<file path="src/rtl/i2s_rx_pkg.sv">
// rtl/i2s_rx_pkg.sv - shared I2S slot constants and capture state type
package i2s_rx_pkg;

   localparam int FRAME_SLOTS = 64;
   localparam int SLOT_W      = $clog2(FRAME_SLOTS);

   localparam logic [SLOT_W-1:0] SLOT_LEFT_START  = SLOT_W'(1);
   localparam logic [SLOT_W-1:0] SLOT_RIGHT_START = SLOT_W'(33);

   typedef enum logic [1:0] {
      ST_IDLE,
      ST_LEFT,
      ST_GAP,
      ST_RIGHT
   } cap_state_t;

endpackage

</file>
<file path="src/rtl/i2s_shift.sv">
// rtl/i2s_shift.sv - MSB-first serial-in shift register with clear and shift-enable
module i2s_shift #(
   parameter int BITS = 24
) (
   input  logic            ck,
   input  logic            rst,
   input  logic            clr,
   input  logic            shift,
   input  logic            d,
   output logic [BITS-1:0] q
);

   // Shift-and-or form keeps BITS=1 legal without a zero-width slice.
   always_ff @(posedge ck) begin
      if (rst || clr) begin
         q <= '0;
      end else if (shift) begin
         q <= (q << 1) | BITS'(d);
      end
   end

endmodule

</file>
<file path="src/rtl/i2s_rx.sv">
// rtl/i2s_rx.sv - I2S stereo receiver: slot-tracked capture with a one-deep output holding register
module i2s_rx
   import i2s_rx_pkg::*;
#(
   parameter int BITS = 24
) (
   input  logic              ck,
   input  logic              rst,
   input  logic              en,
   input  logic [SLOT_W-1:0] frame_posn,
   input  logic              sd,
   output logic [BITS-1:0]   left,
   output logic [BITS-1:0]   right,
   output logic              valid,
   input  logic              ready,
   output logic              overflow,
   output logic [7:0]        drops
);

   localparam logic [SLOT_W-1:0] LEFT_LAST  = SLOT_W'(int'(SLOT_LEFT_START) + BITS - 1);
   localparam logic [SLOT_W-1:0] RIGHT_LAST = SLOT_W'(int'(SLOT_RIGHT_START) + BITS - 1);

   logic              sd_s1, sd_s2;
   logic              en_d1, en_d2;
   logic [SLOT_W-1:0] posn_d1, posn_d2;

   cap_state_t        state;
   logic [SLOT_W-1:0] exp_slot;

   logic              sof, in_seq, slip, clr;
   logic              shift_l, shift_r, complete;
   logic [BITS-1:0]   l_q, r_q, r_next;

   // en/frame_posn ride two stages so each strobe meets the sd bit it framed.
   always_ff @(posedge ck) begin
      if (rst) begin
         sd_s1   <= 1'b0;
         sd_s2   <= 1'b0;
         en_d1   <= 1'b0;
         en_d2   <= 1'b0;
         posn_d1 <= '0;
         posn_d2 <= '0;
      end else begin
         sd_s1   <= sd;
         sd_s2   <= sd_s1;
         en_d1   <= en;
         en_d2   <= en_d1;
         posn_d1 <= frame_posn;
         posn_d2 <= posn_d1;
      end
   end

   always_comb begin
      sof      = en_d2 && (posn_d2 == '0);
      in_seq   = (posn_d2 == exp_slot);
      slip     = en_d2 && (state != ST_IDLE) && !sof && !in_seq;
      clr      = sof || slip;
      shift_l  = en_d2 && (state == ST_LEFT) && in_seq &&
                 (posn_d2 >= SLOT_LEFT_START) && (posn_d2 <= LEFT_LAST);
      shift_r  = en_d2 && ((state == ST_GAP) || (state == ST_RIGHT)) && in_seq &&
                 (posn_d2 >= SLOT_RIGHT_START) && (posn_d2 <= RIGHT_LAST);
      complete = shift_r && (posn_d2 == RIGHT_LAST);
      r_next   = (r_q << 1) | BITS'(sd_s2);
   end

   always_ff @(posedge ck) begin
      if (rst) begin
         state    <= ST_IDLE;
         exp_slot <= '0;
      end else if (en_d2) begin
         exp_slot <= posn_d2 + SLOT_W'(1);
         if (sof) begin
            state <= ST_LEFT;
         end else begin
            unique case (state)
               ST_IDLE: state <= ST_IDLE;
               ST_LEFT: begin
                  if (!in_seq)                    state <= ST_IDLE;
                  else if (posn_d2 == LEFT_LAST)  state <= ST_GAP;
               end
               ST_GAP: begin
                  if (!in_seq)                           state <= ST_IDLE;
                  else if (posn_d2 == SLOT_RIGHT_START)  state <= complete ? ST_IDLE : ST_RIGHT;
               end
               ST_RIGHT: begin
                  if (!in_seq || complete) state <= ST_IDLE;
               end
               default: state <= ST_IDLE;
            endcase
         end
      end
   end

   i2s_shift #(.BITS(BITS)) u_shift_left (
      .ck    (ck),
      .rst   (rst),
      .clr   (clr),
      .shift (shift_l),
      .d     (sd_s2),
      .q     (l_q)
   );

   i2s_shift #(.BITS(BITS)) u_shift_right (
      .ck    (ck),
      .rst   (rst),
      .clr   (clr),
      .shift (shift_r),
      .d     (sd_s2),
      .q     (r_q)
   );

   // The last right bit is folded in directly so the pair lands on the completing edge.
   always_ff @(posedge ck) begin
      if (rst) begin
         left     <= '0;
         right    <= '0;
         valid    <= 1'b0;
         overflow <= 1'b0;
         drops    <= '0;
      end else if (complete) begin
         if (!valid || ready) begin
            left  <= l_q;
            right <= r_next;
            valid <= 1'b1;
         end else begin
            overflow <= 1'b1;
            if (drops != 8'hFF) drops <= drops + 8'd1;
         end
      end else if (valid && ready) begin
         valid <= 1'b0;
      end
   end

endmodule

</file>
<file path="config.mk">
export PLATFORM = ihp-sg13g2
export DESIGN_NAME = i2s_rx
export DESIGN_NICKNAME = d
export VERILOG_FILES = /design/src/rtl/i2s_rx_pkg.sv /design/src/rtl/i2s_shift.sv /design/src/rtl/i2s_rx.sv
export SDC_FILE = /design/constraint.sdc
export NUM_CORES = 1
export LEC_CHECK = 0
export ABC_AREA = 1
export BUFFER_PORTS_ARGS = -buffer_cell sg13g2_buf_2
export CELL_PAD_IN_SITES_DETAIL_PLACEMENT = 1
export CELL_PAD_IN_SITES_GLOBAL_PLACEMENT = 2
export CORE_ASPECT_RATIO = 1.2
export CORE_MARGIN = 24
export CORE_UTILIZATION = 35
export DETAILED_ROUTE_END_ITERATION = 12
export GPL_TIMING_DRIVEN = 0
export PLACE_DENSITY_LB_ADDON = 0.1
export SETUP_SLACK_MARGIN = 0.05
export SLEW_MARGIN = 10
export SYNTH_ARGS = -nofsm -noshare
export SYNTH_HDL_FRONTEND = slang
export SYNTH_SLANG_ARGS = --single-unit
</file>
<file path="constraint.sdc">
create_clock -name ck -period 1.2 [get_ports ck]
set_input_delay 0.06 -clock ck [delete_from_list [all_inputs] [get_ports ck]]
set_output_delay 0.06 -clock ck [all_outputs]
set_load 0.1 [all_outputs]
</file>
==> qor.yml, run 1 <==
powerDensity_nw_per_um2: 726
dp_hpwl_um: 17400
ys_types: 21
pre_cts_ws_ns: -1.01
grt.overflow.total: 0
p_int_uw: 10100
path_clk_slew_ns: 0.02
critPathLaunchType: "register"
seq_area_frac_synth: 0.603
clk_latency_ns: 0.37
vias: 5210
top_layer: "Metal4"
drt-total-wl_um: 26100
min_period_ns: 1.59
drtIter0Drc: 224
hold_violations: 0
coreArea_um2: 29200
power_uw: 12000
floorplan.initialDensity: 0.358
wl_metal3_um: 9530
drc: 0
num-nets-final: 1005
synthCells: 620
synth_largest_area_cell: "dfrbpq_1"
h-tree-depth: 5
drive_gt1_frac: 0.305
synthFlopType: "dfrbpq_1"
routed-wl-metal4_um: 406
report.final.slew_viol_count: 0
clock_skew_ns: 0.00565
switchingPower_uw: 1920
ios: 69
status: "finished, violations left"
cts_root_buf: "buf_8"
diodes: 0
postRouteAntennaNets: 0
pwr-share-clk: 0.470
synth_top_area_frac: 0.603
die-area_um2: 48900
ys_seq_elements: 129
syn_avg_cell_area_um2: 16.9
cts_max_path_buffers: 3
switching_share: 0.160
via_per_inst: 5.23
ir_drop_mv: 11.9
required_ns: 1.44
slew_headroom: 0.898
cp_max_fo: 8
grt_pass1_vias: 5454
synth_most_common_cell: "dfrbpq_1"
wirelength_metal2_um: 16200
setup_ws_ns: -0.392
crit_type: "reg2reg"
clkSinkCount: 129
drv_fanout: 1
place_area_um2: 12500
combPwrFrac: 0.040
die_h_um: 238
power_leakage_uw: 0.846
tns_ns: -33.71
track_usage: 0.0700
final_area_um2: 16500
ys_top_cells_by_count: "dfrbpq_1 (129), o21ai_1 (102), nor2_1 (95)"
hold_class: "in2reg"
row_count: 49
min_period_over_period: 1.33
max_cap_violations: 0
worst_pin_slew_ns: 0.256
die_w_um: 206
area_growth_pct: 57.9
place_congestion: 0.500
taps: 0
fmax_mhz: 628
seq_power_share: 0.490
yosys_warnings: 1
grt_setup_unrepaired: "yes"
firstDrtPassIters: 4
wl_per_cell_um: 26.2
cts_tree: "done"
grt_max_degree: 17
grt_pass1_wl_um: 38700
utilization: 0.566
syn_area_um2: 10500
violations: "max-fanout violations, negative setup slack"
antenna_found_initial: 0
numCtsBuffers: 49
numPortBuffers: 67
setup_viol: 107
synthTopCellsByArea: "dfrbpq_1 (60%), o21ai_1 (8.8%), nor2_1 (6.6%), a21oi_1 (5.3%), inv_1 (3.5%)"
critPathArrivalTime_ns: 1.83
endpoint_kind: "register"
metal layers:
metal	GRT usage	up-vias
Metal1	-	2734
Metal4	0.000366	0
Metal3	0.0958	63
Metal2	0.196	2413
Metal5	0	-
worst max-delay path, cell delays in order (launching register included):
cell,delay (ns)
dfrbpq_1,0.18
buf_8,0.08
buf_8,0.06
xnor2_1,0.09
nand2_2,0.07
nor3_2,0.13
buf_2,0.12
buf_8,0.07
buf_8,0.06
nand2_2,0.06
buf_8,0.09
buf_16,0.08
buf_8,0.08
buf_16,0.07
o21ai_1,0.15
a21oi_1,0.07
state kept, by name, summed over array words and instances, names as in the netlist:
signal,cells
u_shift_right.q,23
right,24
drops,8
exp_slot,6
valid,1
overflow,1
posn_d2,6
left,24
sd_s1,1
sd_s2,1
en_d2,1
u_shift_left.q,24
posn_d1,6
state,2
en_d1,1
layout by cell type (no fill, tap or decap), drive strengths merged:
cell type    synthesis  routed
and2                 1       1
nand3                9       9
nor2b               27      27
tiehi                1     129
nand3b               2       2
nand2               34      34
nand2b               2       2
nor2               118     118
inv                 69      70
dlygate4sd3          0      11
nand4                6       6
a21oi               61      61
xnor2               11      11
buf                 41     278
dfrbpq             129     129
nor3                 7       7
o21ai              102     102
final timing paths:
kind	slack [ns]	depth (start not counted)	to	from
max	-0.39	15	u_shift_right.q[15]	posn_d2[0]
min	0.08	6	drops[1]	ready
max reg2reg	-0.39	15	u_shift_right.q[15]	posn_d2[0]
min reg2reg	0.26	1	posn_d2[0]	posn_d1[0]
stage by stage:
stage | std cells | hold slack [ns]
floorplan | 748 | 0.150
global placement | 815 | 0.215
detailed placement | 850 | 0.219
CTS | 968 | 0.0601
global route | 997 | 0.0821
finish | 997 | 0.0804
final cells by class:
cell class	instances	area, um^2
inverter	69	385
multi-input combinational	380	3600
clock inverter	1	5.44
fill	1874	12700
buffer	40	931
timing repair buffer	196	2810
sequential	129	6340
tie	129	936
clock buffer	53	1530
kinds of logic after synthesis:
kind of cell,synth area share
AOI/OAI and AO/OA,0.141
DFF,0.603
and+or+nand+nor,0.163
xor gates and xnor gates,0.0152
buffers and inverters,0.0767
other,0.000693
timing repair:
item	4_1_cts	5_1_grt
hold buffers	11	0
setup buffers	64	35
endpoints found under the hold margin	9	0
resized for setup	169	54
pin swaps	35	36
setup endpoints to repair	106	107
power groups by stage:
| stage | Combinational (uW) | Sequential, uW | Clock [uW] |
|---|---|---|---|
| global route | 522 | 5890 | 5960 |
| global placement | 233 | 5930 | 0 |
| finish | 475 | 5890 | 5650 |
| floorplan | 179 | 5930 | 0 |
| CTS | 383 | 5890 | 5710 |
| detailed placement | 255 | 5930 | 0 |
Power figures use the tool's default switching activity.
==> run 2: changes to the inputs <==
TNS_END_PERCENT = 50   (was unset)
==> run 2 against run 1 <==
Compared with the run above:
- the flow still finishes with violations (max-fanout violations, negative setup slack)
- worst hold slack got worse by 0.066 ns
- core utilization decreased by 2.9 points
- cell area fell by 5.1%
- combinational power is 17% lower
- total power is 1.1% lower
- sequential share of layout area grew 2.1 points
- global-route usage shrank 0.40 points
- via count decreased by 6.6%
- sequential power about the same
- critical endpoint is now right[22]
- largest power group unchanged
==> qor.yml, run 2 (synthesized netlist as in run 1, its figures left out) <==
hold_class: "in2reg"
num-nets-final: 972  # -3.3%
critical_path_cell_count: 14  # -1
drv_fanout: 1  # unchanged
setup_viol: 105  # -1.9%
postRouteAntennaNets: 0  # unchanged
layout_common_cells: "tiehi (129), dfrbpq_1 (118), o21ai_1 (102)"
numCtsBuffers: 49  # unchanged
fmax_mhz: 654  # +4.1%
critPathArrivalTime_ns: 1.77  # -0.06 ns
setup_ws_ns: -0.330  # +0.0622 ns
min_period_over_period: 1.27  # -0.0518
wl_per_cell_um: 24.8  # -5.2%
floorplan.initialDensity: 0.358  # unchanged
vias: 4866  # -6.6%
row_count: 49  # unchanged
mostFrequentLayoutCell: "tiehi"
clkSinkCount: 129  # unchanged
whs_path_depth: 3  # -3
report.final.slew_viol_count: 0  # unchanged
largest_registers: "left: 24 flops, right: 24 flops, u_shift_left.q: 24 flops"
ir_drop_mv: 11.5  # -3.5%
grt_pass1_vias: 5273  # -3.3%
area_growth_pct: 49.8
min_period_ns: 1.53  # -0.0622 ns
cts_tree: "done"
powerDensity_nw_per_um2: 757  # +4.3%
grt_pass1_wl_um: 36600  # -5.4%
worst_pin_slew_ns: 0.232  # -0.0240 ns
drt-total-wl_um: 23900  # -8.4%
numPortBuffers: 67  # unchanged
coreArea_um2: 29200  # unchanged
r2r_cells: 14  # -1
clk_latency_ns: 0.37  # about the same
die_h_um: 238  # unchanged
via_per_inst: 5.05  # -3.3%
grt_max_degree: 17  # unchanged
status: "finished, violations left"
track_usage: 0.0660  # -0.00398
grt_setup_unrepaired: "yes"
cp.buffers_inverters: 6  # -3
crit_type: "reg2reg"
drtIter0Drc: 218  # -2.7%
hold_violations: 0  # unchanged
endpoint_kind: "register"
slowest_stage: "dfrbpq_1"
cts_max_path_buffers: 3  # unchanged
place_congestion: 0.499  # -0.22%
required_ns: 1.44  # about the same
ios: 69  # unchanged
firstDrtPassIters: 4  # unchanged
slew_headroom: 0.907  # +0.00956
critPathLaunchType: "register"
drc: 0  # unchanged
tns_ns: -27.82  # +5.90 ns
cp_top_family: "simple AND/OR/NAND/NOR gates"
post-place-cells: 850  # unchanged
violations: "max-fanout violations, negative setup slack"
dp_hpwl_um: 17000  # -2.4%
finalNonFillerCells: 963  # -3.4%
fillCellCount: 1920  # +2.5%
utilization: 0.537  # -0.0290
drive_gt1_frac: 0.279  # -0.0256
die_w_um: 206  # unchanged
cts_root_buf: "buf_8"
slowest_delay_ns: 0.18  # about the same
taps: 0  # unchanged
path_clk_slew_ns: 0.02  # about the same
crit_top_cell: "nor2_2"
grt.overflow.total: 0  # unchanged
antenna_found_initial: 0  # unchanged
h-tree-depth: 5  # unchanged
power_leakage_uw: 0.881  # +4.2%
clock_skew_ns: 0.00396  # -0.00169 ns
path_cells: "buf_8, nor2_2, nand2_2, nand2_2, inv_2, nor2_2, nand3_1, nor2_2, buf_2, buf_2, buf_8, buf_4, o21ai_1, nor2_1"
diodes: 0  # unchanged
max_cap_violations: 0  # unchanged
die-area_um2: 48900  # unchanged
cp_max_fo: 8  # unchanged
==> run 2: cell types whose count changed in the layout (fill, tap and decap cells not counted), moves of 2 or more <==
cell,change
a21oi_1,-4
a21oi_2,+4
buf_1,-18
buf_16,-12
buf_4,+5
buf_8,-6
dlygate4sd3_1,-2
nor2_1,+26
nor2_2,-26
==> run 2: layer usage <==
metal | vias up | routed length [um] | track usage
Metal1 | 2663 | - | -
Metal3 | 48 | 8820 | 0.0898
Metal4 | 0 | 277 | 0
Metal5 | - | 0 | 0
Metal2 | 2155 | 14800 | 0.186
==> run 2: report_power, final <==
part | switching [uW] | total (uW) | internal, uW
Sequential | 16.6 | 5890 | 5870
Clock | 1620 | 5600 | 3980
Combinational | 222 | 392 | 169
==> run 2: path summary, 6_finish.rpt <==
kind,to,slack (ns),from
worst max-delay path,right[22],-0.33,posn_d2[0]
worst min-delay path,posn_d2[0],0.01,rst
worst max register to register,right[22],-0.33,posn_d2[0]
worst min register to register,posn_d2[4],0.26,posn_d1[4]
==> run 2: per-stage QoR <==
step	cell area (um^2)	setup slack [ns]	power [uW]	hold slack, ns
CTS	15200	-0.322	11900	0.00707
global placement	12100	-0.412	6160	0.216
floorplan	11500	-0.105	6100	0.150
global route	15700	-0.474	12200	0.0240
detailed placement	12400	-0.945	6180	0.216
finish	15700	-0.330	11900	0.0145
==> run 2: timing repair <==
item                                    CTS  global route
hold buffers                              9             0
setup buffers                            34            27
hold endpoints to repair                  9             0
gates resized for setup                 134            47
endpoints found under the setup margin  106           107
cloned                                    0             0
pin swaps                                33            32
==> run 2: worst register-to-register path, stage by stage, from the launching register on <==
cell	delay (ns)
dfrbpq_1	0.18
buf_8	0.08
nor2_2	0.10
nand2_2	0.08
nand2_2	0.05
inv_2	0.04
nor2_2	0.06
nand3_1	0.14
nor2_2	0.13
buf_2	0.12
buf_2	0.11
buf_8	0.09
buf_4	0.10
o21ai_1	0.06
nor2_1	0.07
==> run 2: final cells by class <==
type                            instances  area, um^2  share of cell area
Clock inverter                          1        5.44            0.000347
Inverter                               69         397              0.0253
Sequential cell                       129        6340               0.404
Clock buffer                           52        1530              0.0972
Timing Repair Buffer                  163        2160               0.137
Tie cell                              129         936              0.0597
Buffer                                 40         809              0.0516
Multi-Input combinational cell        380        3520               0.224
==> run 3: changes to the inputs <==
ABC_AREA = unset   (was 1)
CORE_UTILIZATION = 36   (was 35)
==> run 3 against run 2 <==
Compared with the run above:
- count of clock-buffer cells in the layout grew 1
- critical endpoint is now drops[2]
- largest power group unchanged
- register-to-register slack better by 0.05 ns
- cell area up 5.2%
- critical path depth shrank 4
- clock power about the same
- the flow still finishes with violations (max-fanout violations, negative setup slack)
- via count decreased by 1.5%
- die area shrank 1.0%
- synthesized cell count decreased by 3.4%
- critical path type unchanged
- non-clock buffer count rose by 11
- area after synthesis rose by 1.5%
- first-iteration DRC count fell by 17%
- sequential share of layout area fell by 2.0 points
==> qor.yml, run 3 <==
grt.overflow.total: 0  # unchanged
crit_type: "reg2reg"
num-nets-final: 957  # -1.5%
grt_pass1_vias: 5246  # -0.51%
seq_area_frac_synth: 0.594  # -0.00905
dp_hpwl_um: 16000  # -5.8%
clkSinkCount: 129  # unchanged
synthFlopType: "dfrbpq_1"
synth_top_area_frac: 0.594  # -0.00905
synth_most_common_cell: "nand2_1"
switching_share: 0.151  # -0.00523
area_growth_pct: 55.1
required_ns: 1.43  # about the same
r2r-start: "posn_d2[3]"
min_period_ns: 1.48  # -0.0461 ns
syn_area_um2: 10600  # +1.5%
drc: 0  # unchanged
fmax_mhz: 674  # +3.1%
path_cells: "buf_8, xnor2_1, nand4_1, buf_2, buf_1, or4_1, buf_8, buf_16, or3_1, a21oi_2"
ys_seq_elements: 129  # unchanged
report.final.slew_viol_count: 0  # unchanged
via_per_inst: 5.05  # about the same
cp_max_fo: 8  # unchanged
setup_ws_ns: -0.284  # +0.0461 ns
coreArea_um2: 29000  # -0.91%
mostFrequentLayoutCell: "tiehi"
numCtsBuffers: 49  # unchanged
grt_max_degree: 17  # unchanged
taps: 0  # unchanged
regToRegEndpoint: "drops[2]"
wl_per_cell_um: 23.7  # -4.4%
seq_power_share: 0.497  # about the same
min_period_over_period: 1.24  # -0.0384
fillCellCount: 1806  # -5.9%
firstDrtPassIters: 4  # unchanged
violations: "max-fanout violations, negative setup slack"
slowest_delay_ns: 0.24  # +0.06 ns
max_cap_violations: 0  # unchanged
hold_end: "drops[0]"
h-tree-depth: 5  # unchanged
whs_path_depth: 3  # unchanged
numPortBuffers: 67  # unchanged
switchingPower_uw: 1790  # -3.8%
powerDensity_nw_per_um2: 717  # -5.3%
drt-total-wl_um: 22500  # -5.8%
ir_drop_mv: 17.9  # +56%
clk_latency_ns: 0.37  # about the same
power_leakage_uw: 0.837  # -5.0%
critPathLaunchType: "register"
crit_top_cell: "buf_8"
largest_registers: "left: 24 flops, right: 24 flops, u_shift_left.q: 24 flops"
grt_pass1_wl_um: 34900  # -4.7%
place_area_um2: 12600  # +1.6%
synthTopCellsByArea: "dfrbpq_1 (59%), nand2_1 (12%), a21oi_1 (7.8%), a21oi_2 (2.7%), nand2_2 (2.0%)"
ys_top_cells_by_count: "nand2_1 (182), dfrbpq_1 (129), a21oi_1 (92)"
grt_setup_unrepaired: "yes"
hold_class: "in2reg"
p_int_uw: 10000  # +0.17%
min_from: "rst"
cts_tree: "done"
drv_fanout: 1  # unchanged
yosys_warnings: 1  # unchanged
critPathArrivalTime_ns: 1.72  # -0.05 ns
floorplan.initialDensity: 0.367  # +0.00881
r2r_slack_ns: -0.28  # +0.05 ns
endpoint_kind: "register"
layout_common_cells: "tiehi (129), dfrbpq_1 (117), nand2_1 (102)"
drive_gt1_frac: 0.413  # +0.134
syn_avg_cell_area_um2: 17.8  # +5.1%
postRouteAntennaNets: 0  # unchanged
combPwrFrac: 0.032  # about the same
pwr-share-clk: 0.471  # about the same
worst_pin_slew_ns: 0.288  # +0.0551 ns
antenna_found_initial: 0  # unchanged
ios: 69  # unchanged
tns_ns: -21.48  # +6.34 ns
synth_largest_area_cell: "dfrbpq_1"
r2r_cells: 10  # -4
die-area_um2: 48400  # -1.0%
status: "finished, violations left"
row_count: 49  # unchanged
vias: 4795  # -1.5%
cts_root_buf: "buf_8"
final_area_um2: 16500  # +5.2%
die_w_um: 205  # -0.50%
slowest_stage: "or4_1"
path_clk_slew_ns: 0.02  # about the same
place_congestion: 0.500  # +0.30%
diodes: 0  # unchanged
cts_max_path_buffers: 3  # unchanged
synthCells: 599  # -3.4%
drtIter0Drc: 181  # -17%
clock_skew_ns: 0.00849  # +0.00453 ns
ys_types: 29  # +38%
setup_viol: 105  # unchanged
slew_headroom: 0.885  # -0.0220
hold_violations: 0  # unchanged
die_h_um: 236  # -0.52%
track_usage: 0.0628  # -0.00326
## run 3: cell types whose count changed after synthesis, sizes merged, moves of 8 or more
cell   change
nand2    +168
nor2b      -8
nor2     -101
a21oi     +51
o21ai     -89
inv       -62
or3        +8
## run 3: logic make-up (layout without fill, tap and decap cells)
kind of cell	Yosys count	count (layout)	synth area share
simple gates	278	278	0.216
flops	129	129	0.594
compound gates	126	126	0.118
buf+inv	53	275	0.0542
xor+xnor	10	10	0.0136
mux	2	2	0.00341
other cells	1	129	0.000682
## run 3: routing by layer
layer   vias up  global-route usage  wire length [um]
Metal3       41              0.0909              8670
Metal2     2098               0.169             13600
Metal4        0                   0               186
Metal5        -                   0                 0
Metal1     2656                   -                 -
## run 3: per-stage QoR
step / total power (uW) / utilization / setup WS (ns) / std cells / hold WS (ns)
after floorplan: 6080 / - / -0.0554 / 727 / 0.150
after global placement: 6120 / 0.426 / -0.338 / 794 / 0.213
after detailed placement: 6150 / 0.435 / -0.928 / 830 / 0.215
after CTS: 11800 / 0.542 / -0.314 / 929 / 0.0208
after global routing: 12200 / 0.569 / -0.351 / 949 / 0.0318
final: 11800 / 0.569 / -0.284 / 949 / 0.0280
## run 3: layout make-up
class                           instances  area (um^2)  area share
Inverter                                7         38.1     0.00231
Tie cell                              129          936      0.0567
Timing Repair Buffer                  169         2390       0.145
Buffer                                 45          913      0.0553
Sequential cell                       129         6340       0.384
Clock inverter                          1         5.44    0.000330
Clock buffer                           53         1530      0.0929
Multi-Input combinational cell        416         4350       0.263
## run 3: power groups by stage
stage / Combinational (uW) / Sequential (uW) / Clock, uW
5_1_grt: 423 / 5870 / 5890
3_3_place_gp: 210 / 5910 / 0
4_1_cts: 296 / 5870 / 5660
6_report: 384 / 5870 / 5570
3_5_place_dp: 232 / 5920 / 0
2_1_floorplan: 164 / 5910 / 0
## run 3: critical path: cells and delay by family (launching register included)
family          cells  cell delay, ns
compound gates      1            0.07
xor+xnor            1            0.10
simple gates        3            0.54
flops               1            0.18
buf+inv             5            0.47
## run 3: how the worst max path moves through the flow
stage	startpoint	endpoint	slack, ns	depth (start not counted)
final	posn_d2[3]	drops[2]	-0.28	10
after global routing	posn_d2[1]	drops[2]	-0.35	10
after CTS	posn_d2[0]	drops[2]	-0.31	11
after detailed placement	posn_d2[0]	left[15]	-0.93	12
after global placement	posn_d2[3]	left[15]	-0.34	9
after floorplan	posn_d2[2]	u_shift_left.q[10]	-0.06	7
## run 3: repair_timing
item | 4_1_cts | 5_1_grt
endpoints found under the setup margin | 107 | 124
endpoints found under the hold margin | 9 | 0
hold buffers | 9 | 0
resized for setup | 179 | 100
setup buffers | 36 | 23
pin swaps | 60 | 41
